===== src/rtl/pong_pkg.sv =====
// Shared types and constants for the pong datapath: game states, score and coordinate widths.
package pong_pkg;

  localparam int unsigned SCORE_W   = 4;
  localparam int unsigned SCORE_MAX = 15;
  localparam int unsigned COORD_W   = 10;
  localparam int unsigned TIMER_W   = 8;

  typedef enum logic [2:0] {
    IDLE,
    SERVE,
    PLAY,
    POINT,
    GAME_OVER
  } game_state_t;

  // Score increment that sticks at the 4-bit display limit.
  function automatic logic [SCORE_W-1:0] sat_inc(input logic [SCORE_W-1:0] s);
    return (s == SCORE_W'(SCORE_MAX)) ? s : s + SCORE_W'(1);
  endfunction

endpackage


===== src/rtl/pong_game_ctrl_frame_timer.sv =====
// Frame-count down timer for the SERVE and POINT holds; zero_c flags the tick that empties it.
module frame_timer
  import pong_pkg::*;
(
  input  logic               clk,
  input  logic               reset,
  input  logic               load_i,
  input  logic [TIMER_W-1:0] load_val_i,
  input  logic               frame_tick_i,
  output logic               zero_c
);

  logic [TIMER_W-1:0] cnt_q, cnt_d;

  always_comb begin
    cnt_d = cnt_q;
    if (load_i) begin
      cnt_d = load_val_i;
    end else if (frame_tick_i && (cnt_q != '0)) begin
      cnt_d = cnt_q - TIMER_W'(1);
    end
  end

  always_ff @(posedge clk or posedge reset) begin
    if (reset) begin
      cnt_q <= '0;
    end else begin
      cnt_q <= cnt_d;
    end
  end

  // Asserted on the last tick so the controller leaves the hold the cycle after it.
  assign zero_c = (cnt_q == '0) || (frame_tick_i && (cnt_q == TIMER_W'(1)));

endmodule


===== src/rtl/pong_game_ctrl.sv =====
// Pong match sequencer: serve/rally/point/game-over flow, goal detection and scoring.
// Define PONG_WIN_BY_TWO_EN to require a two-point lead (15 always wins).
module pong_game_ctrl
  import pong_pkg::*;
#(
  parameter int unsigned WIN_SCORE    = 9,
  parameter int unsigned SERVE_FRAMES = 60,
  parameter int unsigned POINT_FRAMES = 90,
  parameter int unsigned LEFT_GOAL    = 10,
  parameter int unsigned RIGHT_GOAL   = 630
) (
  input  logic               clk,
  input  logic               reset,
  input  logic               frame_tick,
  input  logic               start,
  input  logic               score_clr,
  input  logic [COORD_W-1:0] ball_x_pos,
  output logic               round_rst,
  output logic               play_en,
  output logic               serve_left,
  output logic [SCORE_W-1:0] left_score,
  output logic [SCORE_W-1:0] right_score,
  output logic               game_over,
  output logic               winner_right
);

  game_state_t        state_q;
  logic               start_q;
  logic               round_rst_q, play_en_q, serve_left_q, game_over_q, winner_right_q;
  logic [SCORE_W-1:0] left_q, right_q;

  logic               start_edge_c, goal_l_c, goal_r_c, win_c, zero_c;
  logic               timer_load_c;
  logic [TIMER_W-1:0] timer_val_c;
  logic [SCORE_W-1:0] scorer_c;

  assign start_edge_c = start && !start_q;
  assign goal_l_c     = ball_x_pos < COORD_W'(LEFT_GOAL);
  assign goal_r_c     = !goal_l_c && (ball_x_pos > COORD_W'(RIGHT_GOAL));

  // serve_left was set by the last goal, so it names the player who just scored.
  assign scorer_c = serve_left_q ? right_q : left_q;

`ifdef PONG_WIN_BY_TWO_EN
  logic [SCORE_W-1:0] other_c;
  assign other_c = serve_left_q ? left_q : right_q;
  assign win_c   = (scorer_c == SCORE_W'(SCORE_MAX)) ||
                   ((scorer_c >= SCORE_W'(WIN_SCORE)) &&
                    ({1'b0, scorer_c} >= ({1'b0, other_c} + (SCORE_W+1)'(2))));
`else
  assign win_c = scorer_c >= SCORE_W'(WIN_SCORE);
`endif

  always_comb begin
    timer_load_c = 1'b0;
    timer_val_c  = TIMER_W'(SERVE_FRAMES);
    if (score_clr) begin
      timer_load_c = 1'b1;
      timer_val_c  = '0;
    end else begin
      case (state_q)
        IDLE, GAME_OVER: timer_load_c = start_edge_c;
        PLAY: begin
          timer_load_c = goal_l_c || goal_r_c;
          timer_val_c  = TIMER_W'(POINT_FRAMES);
        end
        POINT:   timer_load_c = zero_c && !win_c;
        default: timer_load_c = 1'b0;
      endcase
    end
  end

  frame_timer u_frame_timer (
    .clk          (clk),
    .reset        (reset),
    .load_i       (timer_load_c),
    .load_val_i   (timer_val_c),
    .frame_tick_i (frame_tick),
    .zero_c       (zero_c)
  );

  always_ff @(posedge clk or posedge reset) begin
    if (reset) begin
      state_q        <= IDLE;
      start_q        <= 1'b0;
      round_rst_q    <= 1'b1;
      play_en_q      <= 1'b0;
      serve_left_q   <= 1'b0;
      left_q         <= '0;
      right_q        <= '0;
      game_over_q    <= 1'b0;
      winner_right_q <= 1'b0;
    end else begin
      start_q <= start;
      if (score_clr) begin
        state_q        <= IDLE;
        round_rst_q    <= 1'b1;
        play_en_q      <= 1'b0;
        serve_left_q   <= 1'b0;
        left_q         <= '0;
        right_q        <= '0;
        game_over_q    <= 1'b0;
        winner_right_q <= 1'b0;
      end else begin
        case (state_q)
          IDLE, GAME_OVER: begin
            if (start_edge_c) begin
              state_q      <= SERVE;
              round_rst_q  <= 1'b1;
              play_en_q    <= 1'b0;
              serve_left_q <= 1'b0;
              left_q       <= '0;
              right_q      <= '0;
              game_over_q  <= 1'b0;
            end
          end
          SERVE: begin
            if (zero_c) begin
              state_q     <= PLAY;
              round_rst_q <= 1'b0;
              play_en_q   <= 1'b1;
            end
          end
          PLAY: begin
            if (goal_l_c) begin
              state_q      <= POINT;
              play_en_q    <= 1'b0;
              right_q      <= sat_inc(right_q);
              serve_left_q <= 1'b1;
            end else if (goal_r_c) begin
              state_q      <= POINT;
              play_en_q    <= 1'b0;
              left_q       <= sat_inc(left_q);
              serve_left_q <= 1'b0;
            end
          end
          POINT: begin
            if (zero_c) begin
              round_rst_q <= 1'b1;
              if (win_c) begin
                state_q        <= GAME_OVER;
                game_over_q    <= 1'b1;
                winner_right_q <= serve_left_q;
              end else begin
                state_q <= SERVE;
              end
            end
          end
          default: begin
            state_q     <= IDLE;
            round_rst_q <= 1'b1;
            play_en_q   <= 1'b0;
          end
        endcase
      end
    end
  end

  assign round_rst    = round_rst_q;
  assign play_en      = play_en_q;
  assign serve_left   = serve_left_q;
  assign left_score   = left_q;
  assign right_score  = right_q;
  assign game_over    = game_over_q;
  assign winner_right = winner_right_q;

endmodule


===== config.mk =====
export PLATFORM = asap7
export DESIGN_NAME = pong_game_ctrl
export DESIGN_NICKNAME = d
export VERILOG_FILES = /design/src/rtl/pong_pkg.sv /design/src/rtl/pong_game_ctrl_frame_timer.sv /design/src/rtl/pong_game_ctrl.sv
export SDC_FILE = /design/constraint.sdc
export NUM_CORES = 1
export LEC_CHECK = 0
export ABC_AREA = 1
export BUFFER_PORTS_ARGS = -buffer_cell BUFx2_ASAP7_75t_R
export CAP_MARGIN = 20
export CORE_MARGIN = 1
export CORE_UTILIZATION = 45
export CORNER = WC
export CTS_BUF_LIST = BUFx8_ASAP7_75t_R
export CTS_CLUSTER_DIAMETER = 40
export CTS_CLUSTER_SIZE = 30
export DETAILED_ROUTE_END_ITERATION = 8
export PLACE_DENSITY = 0.74
export SYNTH_ARGS = -nofsm -noshare
export SYNTH_HDL_FRONTEND = slang
export SYNTH_SLANG_ARGS = --single-unit

===== constraint.sdc =====
# times in ps, capacitances in fF
create_clock -name clk -period 380 [get_ports clk]
set_input_delay 0 -clock clk [delete_from_list [all_inputs] [get_ports clk]]
set_output_delay 0 -clock clk [all_outputs]
set_load 3 [all_outputs]

Word level (Yosys, flattened, before mapping)

Cells that the tools add are included.

$add $sub $neg: 3
$lt $le $gt $ge: 3
Eq/ne operators: 19
Muxes and demuxes: 46
Reduce and logical (&&, ||, !) cells: 28

Operators with widths:

| kind                                                         | number |
|---|---|
| 2-to-1 mux 4 bit                                             | 9 |
| != test 3 bit (second input constant)                        | 9 |
| 2-to-1 mux 3 bit                                             | 7 |
| AND reduction 4 bit                                          | 5 |
| 2-to-1 mux 1 bit                                             | 18 |
| 2-to-1 mux 8 bit                                             | 2 |
| case mux 4 bit (2 select lines)                              | 2 |
| 2-to-1 mux 7 bit                                             | 2 |
| case mux 3 bit (4 select lines)                              | 1 |
| > comparator 10 bit (second input constant)                  | 1 |
| less-than comparator 10 x 4 -> 1 bit (second input constant) | 1 |
| adder 4 x 1 -> 4 bit (second input constant)                 | 2 |
| equality test 4 bit (second input constant)                  | 2 |
| equality test 8 x 1 -> 1 bit (second input constant)         | 1 |
| logical NOT 8 bit                                            | 1 |
| case mux 1 bit (4 select lines)                              | 2 |
| nonzero test 2 bit                                           | 4 |
| nonzero test 8 bit                                           | 1 |
| subtractor 8 x 1 -> 8 bit (second input constant)            | 1 |
| equality test 3 x 2 -> 1 bit (second input constant)         | 2 |
| AND reduction 3 bit                                          | 2 |
| nonzero test 3 bit                                           | 2 |
| logical AND 1 bit                                            | 5 |
| AND reduction 5 bit                                          | 1 |
| 11 further kinds                                             | 16 |

Flip-flop bits (word level): 25

Depth between registers and ports, before layout

Gate-level depths: netlist of run 1.

Word-level depth: 7
Depth in mapped cells: 10

By module

A second synthesis of run 1 with hierarchy kept.

Cell total of the unflattened synthesis: 252
Area total of the unflattened synthesis: 30.297 sq um

Modules (own cells, without submodules):

| module         | times used | cells an instance | area an instance (sq um) | sequential area each (sq um) |
|---|---|---|---|---|
| pong_game_ctrl | 1          | 172               | 20.543                   | 6.444 |
| frame_timer    | 1          | 80                | 9.754                    | 3.033 |

Least setup slack after synthesis of run 1

OpenSTA, ideal clock, no wires.

Path kind: reg-to-reg
Start: register u_frame_timer.cnt_q[0]
End: register u_frame_timer.cnt_q[3]
Setup time: 36.2 ps
Arrival: 404.8 ps
Path slack: -61.0 ps
Cell stages (with the launch flop): 11
Buffers on the path: 0
Clock period less this slack: 441.0 ps
Cells stage by stage: DFFASRHQNx1 > NAND2x2 > NOR2x2 > NAND2x2 > OAI21x1 > INVx2 > OAI21x1 > NOR2x2 > NOR2x2 > NOR2x1 > NAND2x2

Word-level cells in the longest chain between the ends: 7
Elaborated cells between the ends (all ways): 13

RTL lines:

| what                                                   | RTL line                         | text |
|---|---|---|
| start: declaration                                     | pong_game_ctrl_frame_timer.sv:13 | `logic [TIMER_W-1:0] cnt_q, cnt_d;` |
| start signal: assignment                               | pong_game_ctrl_frame_timer.sv:28 | `cnt_q <= cnt_d;` |
| equality test 8 x 1 -> 1 bit                           | pong_game_ctrl_frame_timer.sv:33 | `assign zero_c = (cnt_q == '0) \|\| (frame_tick_i && (cnt_q == TIMER_W'(1)));` |
| logical AND 1 bit                                      | pong_game_ctrl_frame_timer.sv:33 |  |
| logical OR 1 bit                                       | pong_game_ctrl_frame_timer.sv:33 |  |
| logical AND 1 bit                                      | pong_game_ctrl.sv:67             | `POINT: timer_load_c = zero_c && !win_c;` |
| case mux 1 bit (3 select lines)                        | pong_game_ctrl.sv:61             | `case (state_q)` |
| 2-to-1 mux 1 bit                                       | pong_game_ctrl.sv:57             | `if (score_clr) begin` |
| 2-to-1 mux 8 bit or nonzero test 2 bit (tied branches) | --                               |  |

Several ways; a longest one is shown, not always the timed one. The select of a mux whose other input is x is not followed.
A chain may end at the register's enable or synchronous reset.

Final worst setup path of run 1

Start: register u_frame_timer.cnt_q[1]
End: register u_frame_timer.cnt_q[3]

The elaborated chain is that of the path after synthesis.

==> metrics.cfg, run 1 <==
[synth]
ys_ff_latch = 25
syn_inst = 223
synth-xor-area-share_pct = 4.62
yosys_warnings = 1
ys_types = 23
yosysSeqAreaShare_pct = 34.2
yosys.area_share.simple_pct = 33.1
avgSynthCellArea_um2 = 0.124
synth_comb_area_leader = simple AND/OR/NAND/NOR gates
synth_adder_area_share_pct = 0
synth_compound_area_share_pct = 19.7
synth_area_um2 = 27.7

[critical_path]
critical_path.endpoint_type = flop
worstPathArrival_ps = 456
cp-start-kind = flop
rrSetupSlack_ps = -38
crit_fanout = 7
required_ps = 419
path_class = flop to flop

[floorplan]
die_area_um2 = 97.1
io_pins = 28
die_h_um = 9.85
die_w_um = 9.85
placementRows = 28
start_util_pct = 47.2
core_um2 = 58.8

[power_and_ir_drop]
p_comb_share_pct = 67.2
internal_power_uw = 210
switchingPower_uw = 156
clkPwrFrac_pct = 11.0
p_total_uw = 367
ir_worst_vdd_mv = 3.04
seqPwrFrac_pct = 21.9
p_leak_nw = 443
p_sw_share_pct = 42.5
power_density_nw_per_um2 = 9320

[drt]
dr.pass1.iters = 3
via_per_inst = 5.46
routed_wl_um = 541
wire_per_inst_um = 1.33
detail_route.drc_violations = 0
drt_iter0_markers = 48
vias = 2217
ant_nets = 0

[timing]
hold_viol = 0
tightest_slew_ps = 184
min_period_ps = 418
skew_ps = 3.30
setup_viol = 18
fmaxAchievable_mhz = 2390
slew_violations = 0
slew_headroom_pct = 42.5
fin_crit_sh_pct = 110
finalWorstSetupSlack_ps = -37.8
rsz0062_at_grt = true

[clocking]
clock_latency_ps = 65
cts_tree = built
clock_sinks = 25
cts_root_buffer = BUFx8
cts.path.max_buffers = 2
cts_buffers = 3
path_clk_slew_ps = 26
cts.htree.levels = 1

[run_status]
violations = negative setup slack
status = finished with violations

[placed_design]
dp_slack_ps = -41.3
finalWeightedCongestion = 0.538
dp_hpwl_um = 439
io_buffers = 27

[global_route]
track_usage_pct = 7.21
grt_pass1_vias = 2108
grt_pass1_wl_um = 912
grt_start_max_net_pins = 15
gr-total-overflow = 0

[worst_hold_path]
hp-class = primary input to flop

[finish]
antenna_cells = 0
syn2layout_area_growth_pct = 41.8
drive_gt1_share_pct = 42.3
fin_nets = 366

[flow_run]
drv_cap = 0

## flip-flops by register name, summed over array words and instances, names as in the netlist
name                 count
round_rst                1
serve_left               1
right_score              4
state_q                  3
u_frame_timer.cnt_q      8
game_over                1
play_en                  1
winner_right             1
start_q                  1
left_score               4
## final timing paths
path / endpoint / start / depth (start not counted)
hold reg to reg: play_en / play_en / 3
hold / removal: left_score[0] / ball_x_pos[9] / 5
max in group asynchronous: state_q[0] / reset / 4
setup reg to reg: u_frame_timer.cnt_q[3] / u_frame_timer.cnt_q[1] / 9
setup / recovery: u_frame_timer.cnt_q[3] / u_frame_timer.cnt_q[1] / 9
min in group asynchronous: left_score[1] / reset / 3
## cells in the mapped netlist, drive strengths merged
| master | n | area [um^2] |
|---|---|---|
| AND3 | 14 | 1.22 |
| AOI21 | 13 | 1.52 |
| OA21 | 5 | 0.510 |
| AND2 | 7 | 0.671 |
| TIEHI | 1 | 0.0437 |
| NOR3 | 3 | 0.481 |
| OR3 | 3 | 0.262 |
| DFFASRHQN | 25 | 9.48 |
| BUF | 2 | 0.219 |
| OAI21 | 24 | 2.80 |
| NOR2 | 23 | 2.19 |
| XOR2 | 7 | 1.12 |
| NAND3 | 7 | 1.12 |
| XNOR2 | 1 | 0.160 |
| INV | 46 | 2.07 |
| NAND2 | 35 | 3.24 |
| AO21 | 7 | 0.642 |
## final cells by class
type / count / area, um^2
fillers: 316 / 19.4
multi-input cells: 149 / 16.5
flip-flops and latches: 25 / 9.48
repair buffers: 101 / 7.89
inverters: 46 / 2.13
well taps: 56 / 1.63
tie cells: 25 / 1.09
clock buffers: 3 / 0.525
clock inverters: 1 / 0.0437
## power groups by stage
stage | clock, mW | combinational (mW) | sequential (mW)
final | 0.0402 | 0.246 | 0.0801
after global routing | 0.0424 | 0.258 | 0.0813
after CTS | 0.0411 | 0.239 | 0.0806
after detailed placement | 0 | 0.227 | 0.0816
after global placement | 0 | 0.226 | 0.0813
after floorplan | 0 | 0.158 | 0.0832
## kinds of logic after synthesis
| logic type | Yosys count |
|---|---|
| other | 1 |
| AOI/OAI and AO/OA | 49 |
| DFF | 25 |
| xor gates and xnor gates | 8 |
| and+or+nand+nor | 92 |
| buffers and inverters | 48 |
## what timing repair did
action,4_1_cts,5_1_grt
pin swaps,11,9
cloned,0,0
gates resized for setup,14,3
hold buffers,5,0
endpoints found under the hold margin,12,0
endpoints found under the setup margin,21,22
setup buffers,4,5
## through the flow
| stage | utilization [%] | setup TNS (ps) | hold WS (ps) | instance area, um^2 | cells |
|---|---|---|---|---|---|
| global route | 66.9 | -718 | 8.88 | 39.3 | 406 |
| detailed placement | 63.1 | -532 | 11.4 | 37.1 | 388 |
| global placement | 63.1 | -443 | 10.9 | 37.1 | 388 |
| CTS | 66.0 | -451 | 4.05 | 38.8 | 401 |
| floorplan | - | -565 | -18.9 | 29.1 | 247 |
| finish | 66.9 | -397 | 3.29 | 39.3 | 406 |
## routing by layer
metal,vias to the layer above,track usage [%],wire length [um],share of wire [%]
M6,0,0,0,0
M3,91,15.4,276,51
M1,924,-,-,-
M7,-,0,0,0
M2,1188,15.9,214,40
M4,14,1.62,38,7.0
M5,0,1.86,12,2.2
## critical path, stage by stage, from the launching register on
cell,delay [ps]
DFFASRHQNx1,106
INVx1,22
OR3x1,47
OAI21x1,44
INVx2,20
OAI21x1,33
NOR2x2,45
NOR2x2,28
NOR2x1,27
NAND2x2,17
## cell usage in the layout (no fill, tap or decap), types with 4 or more instances in the layout
cell and instances:
AND3x1 11, NAND2x2 6, OA21x2 5, INVx2 6, XOR2x2 7, OAI21x1 24, DFFASRHQNx1 25, NAND2x1 29
NAND3x1 7, AOI21x1 13, TIEHIx1 25, NOR2x2 5, NOR2x1 18, BUFx6f 5, BUFx2 85, AND2x2 5
INVx1 40, AO21x1 4, BUFx3 11
(Power assumes the default switching activity.)
==> run 2, diff against run 1 <==
- REMOVE_ABC_BUFFERS: default -> 1
==> run 2 against run 1 <==
  * Largest cell class unchanged
  * Count of clock-buffer cells in the layout did not move
  * The run still ends with negative setup slack unresolved
  * Largest power group unchanged
  * Critical path type unchanged
  * Clock power barely moved
  * Via count fell by 0.18%
==> metrics.cfg, run 2 (same netlist as run 1, synthesis figures left out) <==
[worst_hold_path]
hp-class = primary input to flop
min_from = ball_x_pos[9]

[critical_path]
cpMaxStageDelayCell = DFFASRHQNx1
cp-start-kind = flop
path_class = flop to flop
cp_cell_sequence = INVx1, OR3x1, OAI21x1, INVx2, OAI21x1, NOR2x2, NOR2x2, NOR2x1, NAND2x2
worstPathArrival_ps = 457
critPathMaxStageDelay_ps = 107
setup.worst_path.start = u_frame_timer.cnt_q[1]
required_ps = 419
crit_fanout = 7
critical_path.endpoint_type = flop
r2r-start = u_frame_timer.cnt_q[1]
rrSetupSlack_ps = -38

[finish]
antenna_cells = 0
final_cell_mix = BUFx2 (86), INVx1 (41), NAND2x1 (32), DFFASRHQNx1 (25), TIEHIx1 (25)
fin_nets = 360
mostFrequentLayoutCell = BUFx2
syn2layout_area_growth_pct = 37.9
regArea_um2 = 9.48
instances_no_fill = 400
regMostFlops = u_frame_timer.cnt_q
fillers = 329
multiInputGateArea_um2 = 16.3
drive_gt1_share_pct = 40.1
largest_reg_flops = 8

[timing]
fin_crit_sh_pct = 110
finalWorstSetupSlack_ps = -37.8
finalSetupTns_ps = -450
min_period_ps = 418
tightest_slew_ps = 192
setup_viol = 19
rsz0062_at_grt = true
hold_viol = 0
slew_violations = 0
slew_headroom_pct = 39.9
skew_ps = 2.99
fmaxAchievable_mhz = 2390
whs_ps = 5.46

[drt]
dr.pass1.iters = 3
ant_nets = 0
detail_route.drc_violations = 0
drt_iter0_markers = 16
vias = 2213
wire_per_inst_um = 1.33
via_per_inst = 5.53
routed_wl_um = 530

[clocking]
cts_root_buffer = BUFx8
clock_latency_ps = 65
cts.path.max_buffers = 2
clock_sinks = 25
cts_buffers = 3
cts.htree.levels = 1
path_clk_slew_ps = 26
cts_tree = built

[global_route]
grtUsagem4_pct = 1.87
grt_use_m2_pct = 15.2
track_usage_pct = 6.88
grt_start_max_net_pins = 14
grt_pass1_vias = 2098
gr-total-overflow = 0
globalRoutem3Util_pct = 14.5
grt_pass1_wl_um = 885
busiest_layer = M2

[placed_design]
io_buffers = 27
finalWeightedCongestion = 0.566
dpl.cell_count = 382
dp_hpwl_um = 439

[floorplan]
io_pins = 28
core_um2 = 58.8
placementRows = 28
die_w_um = 9.85
die_area_um2 = 97.1
die_h_um = 9.85
start_util_pct = 47.2

[flow_run]
drv_cap = 0

[power_and_ir_drop]
power_density_nw_per_um2 = 9320
ir_worst_vdd_mv = 2.88
p_leak_nw = 414

[run_status]
status = finished with violations
violations = negative setup slack

[run 2: cell types whose count changed in the layout (fill, tap and decap cells not counted), moves of 3 or more]
cell,previous run,this run
BUFx3,11,8
BUFx6f,5,1
NAND2x1,29,32
NAND2x2,6,3
[run 2: where the power goes]
group / internal [mW] / total (mW) / switching (mW)
combinational: 0.114 / 0.237 / 0.122
sequential: 0.0680 / 0.0797 / 0.0117
clock: 0.0215 / 0.0403 / 0.0188
[run 2: final cells by class]
class	count	area share [%]
Timing Repair Buffer	95	18.6
Inverter	46	5.49
Clock buffer	3	1.37
Sequential cell	25	24.8
Clock inverter	1	0.114
Tap cell	56	4.27
Tie cell	25	2.86
Multi-Input combinational cell	149	42.5
[run 2: through the flow]
stage | worst slack (ps) | area, um^2 | power [mW] | util, %
floorplan | -61.0 | 28.6 | 0.234 | -
detailed placement | -43.6 | 36.2 | 0.299 | 61.6
global placement | -35.7 | 36.2 | 0.298 | 61.6
CTS | -35.1 | 37.8 | 0.351 | 64.3
global route | -51.1 | 38.3 | 0.370 | 65.1
finish | -37.8 | 38.3 | 0.357 | 65.1
[run 2: critical path, delay by kind of cell, from the launching register on]
family,cells,cell delay (ps)
buf+inv,2,41
compound gates,2,78
simple gates,5,163
flops,1,107
[run 2: metal layers]
metal / vias to the layer above / share of wire [%] / wire, um
M1: 912 / - / -
M2: 1191 / 39 / 205
M3: 89 / 51 / 271
M4: 21 / 7.9 / 42
M5: 0 / 2.1 / 11
M6: 0 / 0 / 0
M7: - / 0 / 0
[run 2: worst paths after layout]
check | to | cells past startpoint
setup / recovery | u_frame_timer.cnt_q[3] | 9
hold / removal | left_score[0] | 5
setup reg to reg | u_frame_timer.cnt_q[3] | 9
hold reg to reg | play_en | 3
max in group asynchronous | u_frame_timer.cnt_q[3] | 4
min in group asynchronous | left_score[1] | 3
[run 2: what timing repair did]
| item | 4_1_cts | 5_1_grt |
|---|---|---|
| resized for setup | 13 | 2 |
| pin swaps | 15 | 4 |
| setup endpoints to repair | 22 | 21 |
| hold endpoints to repair | 13 | 0 |
| hold buffers | 5 | 0 |
| setup buffers | 4 | 5 |
==> run 3, diff against run 2 <==
- CELL_PAD_IN_SITES_DETAIL_PLACEMENT: default -> 1
- CELL_PAD_IN_SITES_GLOBAL_PLACEMENT: default -> 1
- CORE_UTILIZATION: 45 -> 42
- PLACE_DENSITY: 0.74 -> 0.84
==> run 3 against run 2 <==
  * The run still ends with negative setup slack unresolved
  * Largest power group unchanged
  * Critical path type unchanged
  * Maximum frequency down 1.5%
  * Utilization fell by 2.3 points
  * Largest cell class unchanged
  * Flip-flop and latch count unchanged
  * Wire length is 36% higher
  * Hold slack better by 2.6 ps
  * Clock skew grew 0.54 ps
==> metrics.cfg, run 3 (same netlist as run 1, synthesis figures left out) <==
[placed_design]
finalWeightedCongestion = 0.529
dpl.cell_count = 389
dp_hpwl_um = 519
io_buffers = 27

[timing]
fin_crit_sh_pct = 112
fmaxAchievable_mhz = 2360
slew_headroom_pct = 63.2
skew_ps = 3.53
rsz0062_at_grt = true
slew_violations = 0
whs_ps = 8.07
tightest_slew_ps = 118
hold_viol = 0
min_period_ps = 424
finalWorstSetupSlack_ps = -44.1
setup_viol = 20

[global_route]
grt_pass1_wl_mm = 1.11
gr-total-overflow = 0
grt_pass1_vias = 2329
grt_start_max_net_pins = 14
track_usage_pct = 8.57

[clocking]
clock_latency_ps = 66
cts_root_buffer = BUFx8
cts.htree.levels = 1
cts_tree = built
cts.path.max_buffers = 2
path_clk_slew_ps = 27
clock_sinks = 25
cts_buffers = 3

[drt]
vias = 2359
ant_nets = 0
via_per_inst = 5.71
detail_route.drc_violations = 0
drt_iter0_markers = 19
routed_wl_um = 721
wire_per_inst_um = 1.75
dr.pass1.iters = 2

[finish]
drive_gt1_share_pct = 43.4
mostFrequentLayoutCell = BUFx2
syn2layout_area_growth_pct = 43.5
fin_nets = 371
regMostFlops = u_frame_timer.cnt_q
final_cell_mix = BUFx2 (88), INVx1 (40), NAND2x1 (31), DFFASRHQNx1 (25), TIEHIx1 (25)
antenna_cells = 0
regArea_um2 = 9.48
fillers = 513
multiInputGateArea_um2 = 16.7
instances_no_fill = 413
largest_reg_flops = 8

[power_and_ir_drop]
power_density_nw_per_um2 = 9530
ir_worst_vdd_mv = 2.97
internal_power_uw = 214
seqPwrFrac_pct = 21.1
clkPwrFrac_pct = 10.7
p_sw_share_pct = 43.4
p_leak_nw = 440
switchingPower_uw = 165
p_comb_share_pct = 68.2

[critical_path]
required_ps = 418
critical_path.endpoint_type = flop
crit_fanout = 5
worstPathArrival_ps = 462
path_class = flop to flop
rrSetupSlack_ps = -44
cp-start-kind = flop

[run_status]
violations = negative setup slack
status = finished with violations

[floorplan]
start_util_pct = 43.7
die_w_um = 10.1
die_area_um2 = 103
core_um2 = 63.4
placementRows = 29
io_pins = 28
die_h_um = 10.1

[flow_run]
drv_cap = 0

[worst_hold_path]
hp-class = primary input to flop

-- run 3: critical path, stage by stage, from the launching register on --
cell and delay, ps:
DFFASRHQNx1 107, INVx1 28, OR3x1 50, OAI21x1 47
NOR2x1 46, AOI21x1 35, NAND2x1 27, BUFx3 35
OAI21x1 19
-- run 3: worst paths after layout --
| check | startpoint | to | cells past startpoint |
|---|---|---|---|
| hold / removal | ball_x_pos[9] | left_score[0] | 5 |
| hold reg to reg | play_en | play_en | 3 |
| setup / recovery | u_frame_timer.cnt_q[1] | state_q[2] | 8 |
| max in group asynchronous | reset | right_score[1] | 5 |
| setup reg to reg | u_frame_timer.cnt_q[1] | state_q[2] | 8 |
| min in group asynchronous | reset | left_score[3] | 4 |
-- run 3: per-layer routing --
| metal | vias to the layer above | wire [um] | GRT usage, % |
|---|---|---|---|
| M7 | - | 0 | 0 |
| M3 | 95 | 411 | 20.1 |
| M2 | 1313 | 256 | 17.9 |
| M1 | 933 | - | - |
| M4 | 18 | 44 | 1.82 |
| M5 | 0 | 9 | 1.06 |
| M6 | 0 | 0 | 0 |
-- run 3: power by group through the flow --
stage          clock, mW  sequential (mW)  combinational [mW]
6_report          0.0407           0.0799               0.259
5_1_grt           0.0435           0.0810               0.270
4_1_cts           0.0423           0.0798               0.239
3_5_place_dp           0           0.0807               0.224
3_3_place_gp           0           0.0802               0.220
2_1_floorplan          0           0.0828               0.151
-- run 3: through the flow --
step                TNS, ps  power (mW)  setup slack, ps  util (%)  cell area [um^2]
floorplan              -734       0.234            -61.0         -              28.6
global placement       -495       0.300            -39.2      57.9              36.7
detailed placement     -703       0.305            -48.1      57.9              36.7
CTS                    -551       0.361            -41.5      61.0              38.7
global route           -882       0.394            -63.8      62.8              39.8
finish                 -566       0.379            -44.1      62.8              39.8
-- run 3: area by class of cell --
type	instances	area share [%]
Tie cell	25	2.75
Clock buffer	3	1.32
Multi-Input combinational cell	149	41.9
Inverter	46	5.31
Clock inverter	1	0.110
Timing Repair Buffer	106	20.5
Tap cell	58	4.25
Sequential cell	25	23.8
-- run 3: what timing repair did --
action | CTS | global route
endpoints found under the setup margin | 22 | 22
setup buffers | 9 | 6
endpoints found under the hold margin | 8 | 0
gates resized for setup | 13 | 14
hold buffers | 6 | 0
gates cloned | 0 | 0
pin swaps | 19 | 15
